This run uses the IHP SG13G2 PDK with a modified .lib file. The gates' delay, capacitance and power values were changed, so the results differ from those of the original IHP SG13G2. The other PDK files (.lef, .gds, wire RC) are unchanged.

**src/rtl/dmem_port_arbiter.sv**
```systemverilog
// Two-port arbiter in front of a single-port, 1-cycle-read-latency data SRAM.
// Port 0 is the core load/store path and port 1 is the host loader/debug path.
// Grants are combinational, so an access reaches the SRAM in its request cycle.
// Read data comes back on the shared rdata bus with a registered per-port
// valid strobe.
module dmem_port_arbiter #(
  parameter int AW           = 8,
  parameter int DW           = 32,
  parameter int RR_MODE      = 0,
  parameter int STARVE_LIMIT = 4,
  parameter int CNT_W        = 16
) (
  input  logic             clk,
  input  logic             rst,
  input  logic             p0_req,
  input  logic             p0_we,
  input  logic [AW-1:0]    p0_addr,
  input  logic [DW-1:0]    p0_wdata,
  output logic             p0_gnt,
  output logic             p0_rvalid,
  input  logic             p1_req,
  input  logic             p1_we,
  input  logic [AW-1:0]    p1_addr,
  input  logic [DW-1:0]    p1_wdata,
  output logic             p1_gnt,
  output logic             p1_rvalid,
  output logic [DW-1:0]    rdata,
  output logic [AW-1:0]    mem_addr,
  output logic [DW-1:0]    mem_din,
  output logic             mem_wea,
  input  logic [DW-1:0]    mem_dout,
  output logic [CNT_W-1:0] conflict_cnt
);

  localparam int SW = $clog2(STARVE_LIMIT + 1);

  logic [SW-1:0]    starve_q, starve_d;
  logic             last_gnt_q, last_gnt_d;
  logic             p0_rvalid_q, p1_rvalid_q;
  logic [CNT_W-1:0] conflict_q, conflict_d;
  logic             both_req;
  logic             pick1;

  // Grant selection: a lone requester always wins; a tie goes to port 0
  // unless the starvation guard (fixed) or alternation (round robin) says
  // otherwise. Nothing is granted while in reset.
  always_comb begin
    both_req = p0_req & p1_req;
    if (RR_MODE != 0) pick1 = ~last_gnt_q;
    else              pick1 = (starve_q == SW'(STARVE_LIMIT));
    p0_gnt = 1'b0;
    p1_gnt = 1'b0;
    if (!rst) begin
      if (both_req) begin
        p1_gnt = pick1;
        p0_gnt = ~pick1;
      end else begin
        p0_gnt = p0_req;
        p1_gnt = p1_req;
      end
    end
  end

  // SRAM drive: mux the granted port onto the memory, idle to all zeros.
  always_comb begin
    mem_addr = '0;
    mem_din  = '0;
    mem_wea  = 1'b0;
    if (p0_gnt) begin
      mem_addr = p0_addr;
      mem_din  = p0_wdata;
      mem_wea  = p0_we;
    end else if (p1_gnt) begin
      mem_addr = p1_addr;
      mem_din  = p1_wdata;
      mem_wea  = p1_we;
    end
  end

  // Next-state for the starvation guard, the round-robin pointer and the
  // saturating conflict counter.
  always_comb begin
    starve_d = '0;
    if (RR_MODE == 0 && p1_req && !p1_gnt) begin
      if (starve_q == SW'(STARVE_LIMIT)) starve_d = starve_q;
      else                               starve_d = starve_q + SW'(1);
    end
    last_gnt_d = last_gnt_q;
    if (p0_gnt)      last_gnt_d = 1'b0;
    else if (p1_gnt) last_gnt_d = 1'b1;
    conflict_d = conflict_q;
    if (both_req && conflict_q != {CNT_W{1'b1}}) conflict_d = conflict_q + CNT_W'(1);
  end

  // State registers; read-valid strobes trail their read grant by one cycle
  // to line up with the SRAM output.
  always_ff @(posedge clk) begin
    if (rst) begin
      starve_q    <= '0;
      last_gnt_q  <= 1'b1;
      conflict_q  <= '0;
      p0_rvalid_q <= 1'b0;
      p1_rvalid_q <= 1'b0;
    end else begin
      starve_q    <= starve_d;
      last_gnt_q  <= last_gnt_d;
      conflict_q  <= conflict_d;
      p0_rvalid_q <= p0_gnt & ~p0_we;
      p1_rvalid_q <= p1_gnt & ~p1_we;
    end
  end

  assign p0_rvalid    = p0_rvalid_q;
  assign p1_rvalid    = p1_rvalid_q;
  assign rdata        = mem_dout;
  assign conflict_cnt = conflict_q;

endmodule

```
**config.mk**
```make
export PLATFORM = ihp-sg13g2
export DESIGN_NAME = dmem_port_arbiter
export DESIGN_NICKNAME = d
export VERILOG_FILES = /design/src/rtl/dmem_port_arbiter.sv
export SDC_FILE = /design/constraint.sdc
export NUM_CORES = 1
export LEC_CHECK = 0
export ABC_CLOCK_PERIOD_IN_PS = 4290
export BUFFER_PORTS_ARGS = -buffer_cell sg13g2_buf_4
export CORE_MARGIN = 30
export CORE_UTILIZATION = 31
export DETAILED_ROUTE_END_ITERATION = 12
export GPL_TIMING_DRIVEN = 0
export HOLD_SLACK_MARGIN = 0.06
export LIB_FILES = /design/modified/sg13g2_stdcell_typ_1p20V_25C.lib
export PLACE_DENSITY = 0.68
export SETUP_SLACK_MARGIN = 0.1
export SYNTH_ARGS = -nofsm -noshare
export SYNTH_HDL_FRONTEND = slang
export SYNTH_SLANG_ARGS = --single-unit
```
**constraint.sdc**
```tcl
create_clock -name clk -period 4.29 [get_ports clk]
set_clock_uncertainty 0.15 [all_clocks]
set_input_delay 0.2145 -clock clk [delete_from_list [all_inputs] [get_ports clk]]
set_output_delay 0.2145 -clock clk [all_outputs]
set_load 0.02 [all_outputs]
```
**ihp-sg13g2_excerpts/config.mk**
```make
# Excerpt of ihp-sg13g2/config.mk
# The design's config.mk overrides what is set with ?=.
export DONT_USE_CELLS += \
sg13g2_lgcp_1 \
sg13g2_sighold \
sg13g2_slgcp_1 \
sg13g2_dfrbp_2
export IO_PLACER_V ?= Metal2
export IO_PLACER_H ?= Metal3
export MIN_ROUTING_LAYER    ?= Metal2
export MAX_ROUTING_LAYER    ?= Metal5
```
**ihp-sg13g2_excerpts/tech.lef**
```lef
# Excerpt of ihp-sg13g2/lef/sg13g2_tech.lef
LAYER Metal1
  TYPE ROUTING ;
  DIRECTION HORIZONTAL ;
  PITCH 0.42 ;
  WIDTH 0.16 ;
END Metal1
LAYER Metal2
  TYPE ROUTING ;
  DIRECTION VERTICAL ;
  PITCH 0.48 ;
  WIDTH 0.20 ;
END Metal2
LAYER Metal3
  TYPE ROUTING ;
  DIRECTION HORIZONTAL ;
  PITCH 0.42 ;
  WIDTH 0.20 ;
END Metal3
LAYER Metal4
  TYPE ROUTING ;
  DIRECTION VERTICAL ;
  PITCH 0.48 ;
  WIDTH 0.20 ;
END Metal4
LAYER Metal5
  TYPE ROUTING ;
  DIRECTION HORIZONTAL ;
  PITCH 0.42 ;
  WIDTH 0.20 ;
END Metal5
# Excerpt of ihp-sg13g2/lef/sg13g2_stdcell.lef
SITE CoreSite
  CLASS CORE ;
  SIZE 0.48 BY 3.78 ;
END CoreSite
```
**ihp-sg13g2_excerpts/setRC.tcl**
```tcl
# Excerpt of ihp-sg13g2/setRC.tcl
# kohm/um and pF/um, for estimates until the routed wires are extracted.
set_layer_rc -layer Metal2 -resistance 2.53519E-03 -capacitance 1.69121E-04
set_layer_rc -layer Metal3 -resistance 1.54329E-03 -capacitance 1.82832E-04
set_layer_rc -layer Metal4 -resistance 6.31424E-04 -capacitance 1.66454E-04
set_layer_rc -layer Metal5 -resistance 6.84051E-04 -capacitance 8.57431E-05
set_wire_rc -signal -resistance 2.07259E-03 -capacitance 1.73072E-04
set_wire_rc -clock -resistance 2.48603E-03 -capacitance 1.44812E-04
```
**ihp-sg13g2_excerpts/modified/cells.lib**
```liberty
/* modified .lib: these are not the original PDK's values */
/* An excerpt, not the whole library; the values are the modified ones that the flow read. Cells:
   for some kinds of gate, the type with the most instances after synthesis of the first run. It
   also covers part of the worst setup path after layout of the first run. Delay tables are given
   for some arcs of that path, cut to the rows and columns near its slews and loads. The other
   tables are samples, cut to their first index points. Everything else is left out. */
/* /design/modified/sg13g2_stdcell_typ_1p20V_25C.lib (modified) */
library (sg13g2_stdcell_typ_1p20V_25C) {
  delay_model : table_lookup;
  capacitive_load_unit (1,pf);
  leakage_power_unit : "1pW";
  time_unit : "1ns";
  voltage_unit : "1V";
  nom_voltage : 1.2;
  power_lut_template (POWER_7x7ds1) {
    variable_1 : input_transition_time;
    variable_2 : total_output_net_capacitance;
  }
  lu_table_template (TIMING_DELAY_7x7ds1) {
    variable_1 : input_net_transition;
    variable_2 : total_output_net_capacitance;
  }
  power_lut_template (passive_POWER_7x1ds1) {
    variable_1 : input_transition_time;
  }
  cell (sg13g2_a21oi_1) {
    area : 9.072;
    cell_leakage_power : 76.6996;
    pin (Y) {
      direction : "output";
      function : "!((A1*A2)+B1)";
      max_capacitance : 0.3;
      timing () {
        related_pin : "A1";
        timing_sense : negative_unate;
        timing_type : combinational;
        cell_rise (TIMING_DELAY_7x7ds1) {
          index_1 ("0.0186, 0.0966");
          index_2 ("0.001, 0.0234");
          values ( \
            "0.0666125, 0.253758", \
            "0.10316, 0.29985" \
          );
        }
      }
    }
    pin (A1) {
      direction : "input";
      capacitance : 0.00382768;
    }
    pin (A2) {
      direction : "input";
      capacitance : 0.00387285;
    }
    pin (B1) {
      direction : "input";
      capacitance : 0.00365543;
    }
  }
  cell (sg13g2_and4_1) {
    area : 14.5152;
    cell_leakage_power : 129.123;
    pin (X) {
      direction : "output";
      function : "(A*B*C*D)";
      max_capacitance : 0.3;
      timing () {
        related_pin : "A";
        timing_sense : positive_unate;
        timing_type : combinational;
        cell_rise (TIMING_DELAY_7x7ds1) {
          index_1 ("0.0186, 0.0966");
          index_2 ("0.001, 0.0234, 0.039");
          values ( \
            "0.164985, 0.285142, 0.351216", \
            "0.208597, 0.329749, 0.395705" \
          );
        }
      }
    }
    pin (A) {
      direction : "input";
      capacitance : 0.00220389;
    }
    pin (B) {
      direction : "input";
      capacitance : 0.00232108;
    }
    pin (C) {
      direction : "input";
      capacitance : 0.00231681;
    }
    pin (D) {
      direction : "input";
      capacitance : 0.00232421;
    }
  }
  cell (sg13g2_buf_1) {
    area : 7.2576;
    cell_leakage_power : 68.3965;
    pin (X) {
      direction : "output";
      function : "A";
      max_capacitance : 0.3;
    }
    pin (A) {
      direction : "input";
      capacitance : 0.00212759;
    }
  }
  cell (sg13g2_buf_4) {
    area : 14.5152;
    pin (X) {
      direction : "output";
      function : "A";
      max_capacitance : 1.2;
      timing () {
        related_pin : "A";
        timing_sense : positive_unate;
        timing_type : combinational;
        cell_fall (TIMING_DELAY_7x7ds1) {
          index_1 ("0.0186, 0.0966");
          index_2 ("0.001, 0.0936, 0.156");
          values ( \
            "0.104282, 0.211499, 0.270639", \
            "0.166741, 0.275642, 0.335044" \
          );
        }
      }
    }
    pin (A) {
      direction : "input";
      capacitance : 0.00348002;
    }
  }
  cell (sg13g2_dfrbpq_1) {
    area : 48.9888;
    cell_leakage_power : 260.363;
    pin (Q) {
      direction : "output";
      function : "IQ";
      max_capacitance : 0.3;
      timing () {
        related_pin : "CLK";
        timing_sense : non_unate;
        timing_type : rising_edge;
        cell_rise (TIMING_DELAY_7x7ds1) {
          index_1 ("0.0186, 0.0966, 0.174");
          index_2 ("0.001, 0.0234");
          values ( \
            "0.296993, 0.420956", \
            "0.368378, 0.493434", \
            "0.417149, 0.541975" \
          );
        }
      }
    }
    pin (CLK) {
      direction : "input";
      capacitance : 0.00340671;
      internal_power () {
        rise_power (passive_POWER_7x1ds1) {
          index_1 ("0.0186, 0.0966, 0.174");
          values ( \
            "0.00563387, 0.00543685, 0.00545032" \
          );
        }
      }
    }
    pin (D) {
      direction : "input";
      capacitance : 0.00174613;
    }
    pin (RESET_B) {
      direction : "input";
      capacitance : 0.00625659;
    }
    ff (IQ,IQN) {
      clear : "RESET_B'";
      clocked_on : "CLK";
      next_state : "D";
    }
  }
  cell (sg13g2_inv_1) {
    area : 5.4432;
    cell_leakage_power : 30.2415;
    pin (Y) {
      direction : "output";
      function : "!(A)";
      max_capacitance : 0.3;
      timing () {
        related_pin : "A";
        timing_sense : negative_unate;
        timing_type : combinational;
        cell_rise (TIMING_DELAY_7x7ds1) {
          index_1 ("0.0186, 0.0966");
          index_2 ("0.001, 0.0234");
          values ( \
            "0.0246776, 0.101876", \
            "0.0478001, 0.152855" \
          );
        }
      }
    }
    pin (A) {
      direction : "input";
      capacitance : 0.00272408;
    }
  }
  cell (sg13g2_mux2_1) {
    area : 18.144;
    cell_leakage_power : 105.926;
    pin (X) {
      direction : "output";
      function : "(!S*A0)+(S*A1)";
      max_capacitance : 0.3;
      timing () {
        related_pin : "A0";
        timing_sense : positive_unate;
        timing_type : combinational;
        cell_rise (TIMING_DELAY_7x7ds1) {
          index_1 ("0.0186, 0.0966");
          index_2 ("0.001, 0.0234, 0.039");
          values ( \
            "0.0948702, 0.179673, 0.232977", \
            "0.137516, 0.222718, 0.276138" \
          );
        }
      }
    }
    pin (A0) {
      direction : "input";
      capacitance : 0.00261372;
    }
    pin (A1) {
      direction : "input";
      capacitance : 0.00271153;
    }
    pin (S) {
      direction : "input";
      capacitance : 0.00474729;
    }
  }
  cell (sg13g2_nand3_1) {
    area : 9.072;
    cell_leakage_power : 48.8235;
    pin (Y) {
      direction : "output";
      function : "!(A*B*C)";
      max_capacitance : 0.3;
      internal_power () {
        related_pin : "C";
        rise_power (POWER_7x7ds1) {
          index_1 ("0.0186, 0.0966, 0.174");
          index_2 ("0.001, 0.0234");
          values ( \
            "0.00135045, 0.0013573", \
            "0.00122854, 0.00129603", \
            "0.00126293, 0.00126365" \
          );
        }
      }
    }
    pin (A) {
      direction : "input";
      capacitance : 0.00331174;
    }
    pin (B) {
      direction : "input";
      capacitance : 0.00346091;
    }
    pin (C) {
      direction : "input";
      capacitance : 0.00342605;
    }
  }
  cell (sg13g2_nand3b_1) {
    area : 12.7008;
    pin (Y) {
      direction : "output";
      function : "!(!A_N*B*C)";
      max_capacitance : 0.3;
      timing () {
        related_pin : "C";
        timing_sense : negative_unate;
        timing_type : combinational;
        cell_fall (TIMING_DELAY_7x7ds1) {
          index_1 ("0.0966, 0.174, 0.3294");
          index_2 ("0.001, 0.0234");
          values ( \
            "0.128685, 0.342696", \
            "0.153914, 0.382072", \
            "0.189131, 0.449791" \
          );
        }
      }
    }
    pin (A_N) {
      direction : "input";
      capacitance : 0.00255594;
    }
    pin (B) {
      direction : "input";
      capacitance : 0.00341905;
    }
    pin (C) {
      direction : "input";
      capacitance : 0.00343832;
    }
  }
  cell (sg13g2_nor2_1) {
    area : 7.2576;
    cell_leakage_power : 50.5833;
    pin (Y) {
      direction : "output";
      function : "!(A+B)";
      max_capacitance : 0.3;
    }
    pin (A) {
      direction : "input";
      capacitance : 0.00288865;
    }
    pin (B) {
      direction : "input";
      capacitance : 0.00277311;
    }
  }
  cell (sg13g2_nor2b_1) {
    area : 9.072;
    pin (Y) {
      direction : "output";
      function : "!(A+!B_N)";
      max_capacitance : 0.3;
      timing () {
        related_pin : "B_N";
        timing_sense : positive_unate;
        timing_type : combinational;
        cell_rise (TIMING_DELAY_7x7ds1) {
          index_1 ("0.0966, 0.174, 0.3294");
          index_2 ("0.001, 0.0234, 0.039");
          values ( \
            "0.193989, 0.436052, 0.601783", \
            "0.23366, 0.476056, 0.641726", \
            "0.290094, 0.533955, 0.700011" \
          );
        }
      }
    }
    pin (A) {
      direction : "input";
      capacitance : 0.00277731;
    }
    pin (B_N) {
      direction : "input";
      capacitance : 0.00215263;
    }
  }
  cell (sg13g2_o21ai_1) {
    area : 9.072;
    cell_leakage_power : 79.7832;
    pin (Y) {
      direction : "output";
      function : "!((A1+A2)*B1)";
      max_capacitance : 0.3;
      timing () {
        related_pin : "A2";
        timing_sense : negative_unate;
        timing_type : combinational;
        cell_fall (TIMING_DELAY_7x7ds1) {
          index_1 ("0.174, 0.3294");
          index_2 ("0.001, 0.0234, 0.039");
          values ( \
            "0.0948418, 0.249042, 0.334845", \
            "0.11378, 0.307703, 0.403838" \
          );
        }
      }
      internal_power () {
        related_pin : "B1";
        rise_power (POWER_7x7ds1) {
          index_1 ("0.0186, 0.0966");
          index_2 ("0.001, 0.0234, 0.039");
          values ( \
            "0.000966638, 0.00125977, 0.00125542", \
            "0.000879099, 0.00112505, 0.00114729" \
          );
        }
      }
    }
    pin (A1) {
      direction : "input";
      capacitance : 0.00289953;
    }
    pin (A2) {
      direction : "input";
      capacitance : 0.00287292;
    }
    pin (B1) {
      direction : "input";
      capacitance : 0.00276028;
    }
  }
  cell (sg13g2_tiehi) {
    area : 7.2576;
    cell_leakage_power : 26.7104;
    pin (L_HI) {
      direction : "output";
      function : "1";
    }
  }
  cell (sg13g2_xnor2_1) {
    area : 14.5152;
    cell_leakage_power : 161.657;
    pin (Y) {
      direction : "output";
      function : "!(A^B)";
      max_capacitance : 0.3;
      timing () {
        related_pin : "A";
        timing_sense : non_unate;
        timing_type : combinational;
        cell_rise (TIMING_DELAY_7x7ds1) {
          index_1 ("0.0186, 0.0966");
          index_2 ("0.001, 0.0234");
          values ( \
            "0.0565719, 0.193872", \
            "0.0852153, 0.227326" \
          );
        }
      }
    }
    pin (A) {
      direction : "input";
      capacitance : 0.00511583;
    }
    pin (B) {
      direction : "input";
      capacitance : 0.00463036;
    }
  }
}
```
The following results are with the modified .lib, not the original.
; Cells and area after synthesis of the first run, for the excerpt's cell types
[synth_cells_by_type]
columns = cell_type, count, total_area_um2
row1 = buf_1, 52, 377.4
row2 = inv_1, 49, 266.7
row3 = nand3_1, 48, 435.5
row4 = o21ai_1, 44, 399.2
row5 = dfrbpq_1, 21, 1028.8
row6 = nor2_1, 15, 108.9
row7 = nor2b_1, 10, 90.7
row8 = mux2_1, 9, 163.3
row9 = a21oi_1, 6, 54.4
row10 = and4_1, 5, 72.6
row11 = nand3b_1, 2, 25.4
row12 = xnor2_1, 1, 14.5
row13 = tiehi, 1, 7.3
row14 = other types (12), 35, 373.8
row15 = all cells, 298, 3418.3

; Cell delays on the worst setup path of the routed design of the first run
; With extracted wires. A load is pins plus wire; the timer also models wire resistance, so a delay can differ from the table's value at that load.
[layout_launch]
path_kind = register -> output
launch_clk_at_ns = 0.3447
[layout_path_arcs]
columns = cell_type, arc, edge_in_out, input_wire_delay_ns, in_slew_ns, fanout, load_cap_pF, arc_delay_ns, out_arrival_ns
row1 = dfrbpq_1, CLK->Q, rise->rise, 0.0000, 0.0819, 4, 0.0173, 0.4454, 0.7901
row2 = nor2b_1, B_N->Y, rise->rise, 0.0002, 0.1482, 2, 0.0082, 0.2985, 1.0888
row3 = nand3b_1, C->Y, rise->fall, 0.0001, 0.1932, 1, 0.0053, 0.2024, 1.2913
row4 = nand3b_1, B->Y, fall->rise, 0.0000, 0.1221, 1, 0.0025, 0.1025, 1.3938
row5 = buf_1, A->X, rise->rise, 0.0000, 0.0740, 7, 0.0314, 0.2698, 1.6636
row6 = buf_1, A->X, rise->rise, 0.0008, 0.2234, 3, 0.0142, 0.2554, 1.9198
row7 = buf_1, A->X, rise->rise, 0.0001, 0.1164, 8, 0.0408, 0.3396, 2.2595
row8 = o21ai_1, A2->Y, rise->fall, 0.0005, 0.2865, 1, 0.0052, 0.1429, 2.4029
row9 = buf_4, A->X, fall->fall, 0.0000, 0.0899, 1, 0.0314, 0.1967, 2.5997
[layout_capture]
arrival_ns = 2.6006
required_time_ns = 3.9255
path_slack_ns = 1.3249

The following results are with the modified .lib, not the original.
==> flow_metrics.env, run 1 <==
export IMPL_nWellTaps=0
export IMPL_slowest_delay_ps=450
export IMPL_intPower_uw=241
export IMPL_numCtsBuffers=5
export IMPL_total_power_uw=372
export IMPL_antenna_found_initial=0
export IMPL_syn_inst=298
export IMPL_first_pass_iters=4
export IMPL_max_slew_worst_pin_slew_ps=664
export IMPL_final_util_pct=59.8
export IMPL_synth_compound_area_share_pct=13.7
export IMPL_yosys_area_share_simple_pct=31.7
export IMPL_synth_top_area_cell="dfrbpq_1"
export IMPL_slowest_stage="dfrbpq_1"
export IMPL_seq_area_frac_synth_pct=30.1
export IMPL_routed_wl_um=16700
export IMPL_drv_fanout=0
export IMPL_core_area_mm2=0.0107
export IMPL_finish_net_count=637
export IMPL_grt_max_degree=9
export IMPL_postPlaceCellArea_mm2=0.00624
export IMPL_end_kind="output pin"
export IMPL_critPathLaunchType="flip-flop"
export IMPL_place_inst=510
export IMPL_die_h_um=165
export IMPL_setup_tns_final_ps=0
export IMPL_maxCapViolCount=0
export IMPL_crit_type="reg -> out"
export IMPL_fillers=620
export IMPL_setup_viol=0
export IMPL_path_cells="nor2b_1 > nand3b_1 > nand3b_1 > buf_1 > buf_1 > buf_1 > o21ai_1 > buf_4"
export IMPL_power_switching_uw=131
export IMPL_swShare_pct=35.2
export IMPL_cp_top_family="buffers and inverters"
export IMPL_vdd_drop_max_uv=948
export IMPL_placementRows=27
export IMPL_yosysMostFrequentCell="buf_1"
export IMPL_rsz0062_at_grt="no"
export IMPL_initial_core_util_pct=32.0
export IMPL_finalCritPeriodShare_pct=69.1
export IMPL_vias_per_cell=5.23
export IMPL_post_cts_resized=0
export IMPL_h_tree_depth=2
export IMPL_stdcell_area_mm2=0.00639
export IMPL_max_freq_ghz=0.337
export IMPL_syn_area_mm2=0.00342
export IMPL_synth_distinct_cells=25
export IMPL_ios=211
export IMPL_seqPwrFrac_pct=36.5
export IMPL_grt_pass1_wl_um=22700
export IMPL_dp_hpwl_um=15200
export IMPL_status="finished clean"
export IMPL_drt_iter0_drc=133
export IMPL_antennaDiodeCount=0
export IMPL_cts_max_path_buffers=2
export IMPL_min_path_type="in -> reg"
export IMPL_numClockSinks=21
export IMPL_crit_buf_inv=4
export IMPL_ys_ff_latch=21
export IMPL_power_density_mw_per_mm2=58.2
export IMPL_path_max_fanout=8
export IMPL_slew_headroom_pct=73.5
export IMPL_cp_common_cell="buf_1"
export IMPL_multi_input_area_mm2=0.00173
export IMPL_detail_route_wl_per_cell_um=32.1
export IMPL_arrival_ps=2600
export IMPL_vias=2718
export IMPL_instances_no_fill=520
export IMPL_synth_xor_area_share_pct=0.425
export IMPL_synth_comb_area_leader="simple AND/OR/NAND/NOR gates"
export IMPL_syn_to_final_growth_pct=86.9
export IMPL_grt_pass1_vias=2716
export IMPL_slew_viol_final=0
export IMPL_synth_top_area_share_pct=30.1
export IMPL_p_clk_share_pct=26.2
export IMPL_root_buffer="buf_4"
export IMPL_hold_viol_final=0
export IMPL_drive_above_1_share_pct=36.7
export IMPL_ys_flop_type="dfrbpq_1"
export IMPL_path_clk_slew_ps=80
export IMPL_syn_area_per_cell_um2=11.5
export IMPL_grt_use_total_pct=7.96
export IMPL_synthTopCellsByArea="dfrbpq_1 (30%), nand3_1 (13%), o21ai_1 (12%)"
export IMPL_ys_warn_count=1
export IMPL_period_minus_slack_ps=2970
export IMPL_portBuffers=177
export IMPL_seq_area_mm2=0.00103
export IMPL_synth_commonest_cells="buf_1 (52), inv_1 (49), nand3_1 (48)"
export IMPL_cts_tree="built"
export IMPL_clk_latency_ps=340
export IMPL_critPathRequiredTime_ps=3930
export IMPL_die_area_mm2=0.0272
export IMPL_grt_remaining_overflow=0
export IMPL_muxShareOfSynthArea_pct=4.78
export IMPL_p_comb_share_pct=37.3
export IMPL_drc=0
export IMPL_drtAntennaViolNets=0
export IMPL_die_w_um=165
export IMPL_leakagePower_uw=0.161
export IMPL_gp_congestion=0.668
[tightest hold or removal path, cell delays in order]
cell     delay [ps]
buf_4           120
nand2_1         100
nor3_1          110
[through the flow]
step                setup WS [ps]  hold WS (ps)
floorplan                    2000           171
global placement             1680           325
detailed placement           1630           325
CTS                          1300          98.4
global route                 1060           127
finish                       1320           103
[power groups by stage]
stage	logic [uW]	registers (uW)	clock network (uW)
after floorplan	53.7	139	0
after global placement	134	139	0
after detailed placement	138	139	0
after CTS	140	136	99.4
after global routing	150	136	107
final	139	136	97.6
[cells by family after synthesis]
logic type	count (synthesis)
other	1
XOR/XNOR	1
AND/OR/NAND/NOR	113
flip-flops	21
buffers and inverters	102
AO/OA/AOI/OAI	51
multiplexers	9
[sequential cells by signal, summed over array words and instances, names as in the netlist]
register and count:
conflict_cnt 16, starve_q 3, p0_rvalid 1, p1_rvalid 1
[final timing paths]
path,from,endpoint,slack (ps),depth (start not counted)
setup / recovery,starve_q[2],mem_wea,1320,8
hold / removal,p0_req,starve_q[1],100,3
setup reg to reg,conflict_cnt[10],conflict_cnt[0],1630,4
hold reg to reg,starve_q[1],starve_q[1],520,2
[area by class of cell]
type | instances | share of cell area (%)
Inverter | 49 | 4.17
Multi-Input combinational cell | 174 | 27.1
Sequential cell | 21 | 16.1
Tie cell | 21 | 2.39
Clock buffer | 8 | 1.82
Buffer | 53 | 6.05
Timing Repair Buffer | 194 | 42.4
[timing repair]
item	in CTS	in global routing
hold buffers	2	0
setup buffers	0	0
endpoints found under the hold margin	2	0
[cell usage in the layout, fill, tap and decap left out, types with 7 or more instances in the layout]
cell / count
o21ai_1: 44
buf_1: 67
tiehi: 21
nor3_1: 7
mux2_1: 9
nor2b_1: 10
dfrbpq_1: 21
inv_1: 49
nand3_1: 48
buf_4: 185
nor2_1: 15
[layer usage]
metal	wire, um	GRT usage, %
Metal2	9100	20.6
Metal3	7330	12.2
Metal4	282	0
Metal5	0	0
Note: power is estimated with default switching activity, not from simulation.
==> run 2, diff against run 1 <==
--- a/config.mk
+++ b/config.mk
@@ -5,7 +5,7 @@
 export SDC_FILE = /design/constraint.sdc
 export NUM_CORES = 1
 export LEC_CHECK = 0
-export ABC_CLOCK_PERIOD_IN_PS = 4290
+export ABC_CLOCK_PERIOD_IN_PS = 2800
 export BUFFER_PORTS_ARGS = -buffer_cell sg13g2_buf_4
 export CORE_MARGIN = 30
 export CORE_UTILIZATION = 31
==> constraint.sdc (replaced) <==
create_clock -name clk -period 2.8 [get_ports clk]
set_clock_uncertainty 0.15 [all_clocks]
set_input_delay 0.14 -clock clk [delete_from_list [all_inputs] [get_ports clk]]
set_output_delay 0.14 -clock clk [all_outputs]
set_load 0.02 [all_outputs]
The following results are with the modified .lib, not the original.
==> flow_metrics.env, run 2 (synthesized netlist as in run 1, its figures left out) <==
export IMPL_status="finished clean"
export IMPL_clk_latency_ps=340
export IMPL_maxCapViolCount=0
export IMPL_drt_metal2_wl_um=9320
export IMPL_core_area_mm2=0.0107
export IMPL_drive_above_1_share_pct=39.4
export IMPL_die_area_mm2=0.0272
export IMPL_crit_type="reg -> out"
export IMPL_h_tree_depth=2
export IMPL_die_h_um=165
export IMPL_numCtsBuffers=5
export IMPL_finalCritPeriodShare_pct=91.6
export IMPL_drtAntennaViolNets=0
export IMPL_antenna_found_initial=0
export IMPL_min_path_type="in -> reg"
export IMPL_cp_top_family="buffers and inverters"
export IMPL_drt_iter0_drc=101
export IMPL_crit_buf_inv=4
export IMPL_finish_net_count=645
export IMPL_detail_route_wl_per_cell_um=32.2
export IMPL_cp_common_cell="o21ai_1"
export IMPL_root_buffer="buf_4"
export IMPL_cts_tree="built"
export IMPL_setup_tns_final_ps=0
export IMPL_slew_viol_final=0
export IMPL_grt_pass1_vias=2754
export IMPL_leakagePower_uw=0.159
export IMPL_end_kind="output pin"
export IMPL_drc=0
export IMPL_instances_no_fill=528
export IMPL_period_minus_slack_ps=2560
export IMPL_routed_wl_um=17000
export IMPL_place_inst=510
export IMPL_grt_pass1_wl_um=22800
export IMPL_antennaDiodeCount=0
export IMPL_first_pass_iters=4
export IMPL_final_common_cell="buf_4"
export IMPL_path_max_fanout=8
export IMPL_critPathLaunchType="flip-flop"
export IMPL_max_freq_ghz=0.390
export IMPL_power_density_mw_per_mm2=88.0
export IMPL_multi_input_area_mm2=0.00173
export IMPL_arrival_ps=2270
export IMPL_placementRows=27
export IMPL_initial_core_util_pct=32.0
export IMPL_wl_metal3_um=7480
export IMPL_numClockSinks=21
export IMPL_seq_area_mm2=0.00103
export IMPL_grt_max_degree=9
export IMPL_largest_register_ffs=16
export IMPL_dp_hpwl_um=15200
export IMPL_slew_headroom_pct=82.2
export IMPL_vdd_drop_max_uv=1400
export IMPL_layout_common_cells="buf_4 (187), buf_1 (58), inv_1 (49)"
export IMPL_gp_congestion=0.668
export IMPL_rsz0062_at_grt="yes"
export IMPL_nWellTaps=0
export IMPL_hold_viol_final=0
export IMPL_grt_remaining_overflow=0
export IMPL_slowest_stage="dfrbpq_2"
export IMPL_slowest_delay_ps=440
export IMPL_drv_fanout=0
export IMPL_critPathRequiredTime_ps=2510
export IMPL_vias=2752
export IMPL_total_power_uw=580
export IMPL_portBuffers=177
export IMPL_ios=211
export IMPL_path_clk_slew_ps=80
export IMPL_vias_per_cell=5.21
export IMPL_max_slew_worst_pin_slew_ps=446
export IMPL_dr_wl_metal4_um=175
export IMPL_syn_to_final_growth_pct=92.8
export IMPL_cts_max_path_buffers=2
export IMPL_setup_viol=0
export IMPL_path_cells="nand2b_1 > o21ai_1 > buf_2 > buf_1 > buf_8 > nand3_1 > o21ai_1 > buf_4"
export IMPL_grt_use_total_pct=8.00
export IMPL_die_w_um=165
export IMPL_fillers=605
run 2: cell types whose count changed in the layout (fill, tap and decap cells not counted), sizes merged:
| cell | change |
|---|---|
| dlygate4sd3 | +3 |
| buf | +5 |
run 2: worst paths after layout:
check | start | end | slack, ps | cells after the start
hold reg to reg | starve_q[1] | starve_q[1] | 500 | 2
hold / removal | rst | conflict_cnt[10] | 80 | 3
setup / recovery | starve_q[1] | mem_din[10] | 240 | 8
setup reg to reg | conflict_cnt[10] | conflict_cnt[0] | 270 | 5
run 2: metrics by stage:
stage / area [um2] / worst slack, ps / hold WS [ps] / utilization (%)
final: 6590 / 236 / 84.0 / 61.7
after CTS: 6480 / 109 / 96.6 / 60.7
after global routing: 6590 / 58.4 / 92.2 / 61.7
after detailed placement: 6240 / 168 / 251 / 58.4
after global placement: 6130 / 194 / 250 / 57.4
after floorplan: 3560 / 508 / 96.1 / -
run 2: tightest hold or removal path, delay by kind of cell:
kind	cells	cell delay [ps]
muxes	1	140
buffers and inverters	1	150
and+or+nand+nor	1	100
run 2: cell type report:
| cell class | instances | area share (%) |
|---|---|---|
| multi-input combinational | 174 | 26.3 |
| tie | 21 | 2.31 |
| clock buffer | 8 | 1.76 |
| buffer | 52 | 5.86 |
| inverter | 49 | 4.05 |
| sequential | 21 | 15.7 |
| timing repair buffer | 203 | 44.1 |
run 2: timing repair:
action	CTS	global route
cloned	0	0
setup buffers	4	2
hold buffers	5	0
endpoints found under the hold margin	6	0
endpoints found under the setup margin	34	41
resized for setup	10	17
pin swaps	1	1
run 2: power breakdown:
part	internal (uW)	switching (uW)	total [uW]
sequential	206	1.91	208
combinational	100	122	222
clock	70.5	78.9	150
total	377	203	580
run 2: metal layers:
metal   share of wire (%)  global-route usage, %
Metal4                1.0                      0
Metal3                 44                   12.3
Metal2                 55                   20.6
Metal5                  0                      0
==> run 3, diff against run 2 <==
--- a/config.mk
+++ b/config.mk
@@ -5,15 +5,14 @@
 export SDC_FILE = /design/constraint.sdc
 export NUM_CORES = 1
 export LEC_CHECK = 0
-export ABC_CLOCK_PERIOD_IN_PS = 2800
 export BUFFER_PORTS_ARGS = -buffer_cell sg13g2_buf_4
 export CORE_MARGIN = 30
-export CORE_UTILIZATION = 31
+export CORE_UTILIZATION = 25
 export DETAILED_ROUTE_END_ITERATION = 12
 export GPL_TIMING_DRIVEN = 0
 export HOLD_SLACK_MARGIN = 0.06
 export LIB_FILES = /design/modified/sg13g2_stdcell_typ_1p20V_25C.lib
-export PLACE_DENSITY = 0.68
+export PLACE_DENSITY = 0.57
 export SETUP_SLACK_MARGIN = 0.1
 export SYNTH_ARGS = -nofsm -noshare
 export SYNTH_HDL_FRONTEND = slang
==> constraint.sdc (replaced) <==
create_clock -name clk -period 2.85 [get_ports clk]
set_clock_uncertainty 0.15 [all_clocks]
set_input_delay 0.1425 -clock clk [delete_from_list [all_inputs] [get_ports clk]]
set_output_delay 0.1425 -clock clk [all_outputs]
set_load 0.02 [all_outputs]
The following results are with the modified .lib, not the original.
==> flow_metrics.env, run 3 (synthesized netlist as in run 1, its figures left out) <==
export IMPL_root_buffer="buf_4"
export IMPL_slew_headroom_pct=84.3
export IMPL_first_pass_iters=4
export IMPL_largest_register_ffs=16
export IMPL_vias_per_cell=4.96
export IMPL_die_h_um=177
export IMPL_die_area_mm2=0.0313
export IMPL_slew_viol_final=0
export IMPL_layout_common_cells="buf_4 (188), buf_1 (57), inv_1 (49)"
export IMPL_power_density_mw_per_mm2=86.3
export IMPL_grt_pass1_wl_um=22900
export IMPL_initial_core_util_pct=25.8
export IMPL_critPathLaunchType="flip-flop"
export IMPL_cts_max_path_buffers=2
export IMPL_seq_area_mm2=0.00103
export IMPL_p_clk_share_pct=26.2
export IMPL_leakagePower_uw=0.232
export IMPL_portBuffers=177
export IMPL_setup_tns_final_ps=0
export IMPL_drt_iter0_drc=142
export IMPL_finalCritPeriodShare_pct=91.1
export IMPL_path_max_fanout=8
export IMPL_gp_congestion=0.608
export IMPL_arrival_ps=2300
export IMPL_grt_use_total_pct=6.86
export IMPL_grt_pass1_vias=2753
export IMPL_maxCapViolCount=0
export IMPL_status="finished clean"
export IMPL_max_slew_worst_pin_slew_ps=393
export IMPL_placementRows=30
export IMPL_grt_max_degree=9
export IMPL_multi_input_area_mm2=0.00173
export IMPL_detail_route_wl_per_cell_um=31.7
export IMPL_path_clk_slew_ps=80
export IMPL_antenna_found_initial=0
export IMPL_cts_tree="built"
export IMPL_finish_net_count=646
export IMPL_min_path_type="in -> reg"
export IMPL_routed_wl_um=16800
export IMPL_final_common_cell="buf_4"
export IMPL_drt_metal2_wl_um=9020
export IMPL_core_area_mm2=0.0132
export IMPL_hold_viol_final=0
export IMPL_stdcell_area_mm2=0.00661
export IMPL_antennaDiodeCount=0
export IMPL_drc=0
export IMPL_ios=211
export IMPL_numCtsBuffers=5
export IMPL_setup_viol=0
export IMPL_drtAntennaViolNets=0
export IMPL_power_switching_uw=199
export IMPL_h_tree_depth=2
export IMPL_die_w_um=177
export IMPL_end_kind="output pin"
export IMPL_intPower_uw=371
export IMPL_p_comb_share_pct=38.0
export IMPL_numClockSinks=21
export IMPL_fillers=810
export IMPL_wl_metal3_um=7620
export IMPL_drive_above_1_share_pct=39.9
export IMPL_syn_to_final_growth_pct=93.4
export IMPL_postPlaceCellArea_mm2=0.00624
export IMPL_vias=2625
export IMPL_dp_hpwl_um=15100
export IMPL_grt_remaining_overflow=0
export IMPL_crit_type="reg -> out"
export IMPL_dr_wl_metal4_um=126
export IMPL_swShare_pct=34.9
export IMPL_nWellTaps=0
export IMPL_seqPwrFrac_pct=35.8
export IMPL_max_freq_ghz=0.385
export IMPL_reg2reg_slack_ps=390
export IMPL_drv_fanout=0
export IMPL_clk_latency_ps=350
export IMPL_rsz0062_at_grt="yes"
export IMPL_period_minus_slack_ps=2600
export IMPL_critPathRequiredTime_ps=2560
export IMPL_vdd_drop_max_uv=1200
-- run 3: cell count changes in the layout (fill, tap and decap cells not counted), sizes merged --
cell / change
buf: +1
-- run 3: stage by stage --
stage	cells	hold WS (ps)	util, %	power, uW	worst slack, ps
2_1_floorplan	318	98.6	-	291	558
3_5_place_dp	510	279	47.2	417	278
4_1_cts	525	117	49.0	574	122
5_1_grt	529	147	50.0	606	56.1
3_3_place_gp	495	252	46.4	410	301
6_report	529	101	50.0	571	253
-- run 3: final timing paths --
check	from	cells after the start	endpoint
max	starve_q[2]	8	mem_din[13]
min	rst	3	conflict_cnt[10]
max reg2reg	conflict_cnt[10]	6	conflict_cnt[4]
min reg2reg	starve_q[0]	2	starve_q[1]
-- run 3: final cells by class --
cell class,count,share of cell area (%)
Sequential cell,21,15.6
Tie cell,21,2.31
Clock buffer,8,1.76
Buffer,52,5.85
Multi-Input combinational cell,174,26.2
Inverter,49,4.04
Timing Repair Buffer,204,44.2
-- run 3: worst max-delay path, stage by stage, from the launching register on --
cell      delay, ps
dfrbpq_2        430
nor2b_2         260
nand3b_1        160
nand3b_1        130
buf_2           200
buf_1           210
buf_4           270
o21ai_1         110
buf_4           180
-- run 3: layer usage --
| layer | track usage, % | up-vias | part of all wire (%) |
|---|---|---|---|
| Metal1 | - | 1412 | - |
| Metal2 | 17.0 | 1183 | 54 |
| Metal3 | 11.1 | 30 | 45 |
| Metal4 | 0 | 0 | 0.75 |
| Metal5 | 0 | - | 0 |
-- run 3: repair_timing --
| item | in CTS | in global routing |
|---|---|---|
| pin swaps | 1 | 1 |
| hold buffers | 5 | 0 |
| hold endpoints to repair | 6 | 0 |
| setup buffers | 3 | 4 |
| endpoints found under the setup margin | 37 | 43 |
| resized for setup | 11 | 19 |
| gates cloned | 0 | 0 |
-- run 3: power by group through the flow --
stage / clock [uW] / sequential (uW) / combinational (uW)
finish: 149 / 204 / 217
global route: 167 / 204 / 235
CTS: 156 / 204 / 215
detailed placement: 0 / 209 / 208
global placement: 0 / 209 / 201
floorplan: 0 / 210 / 80.8
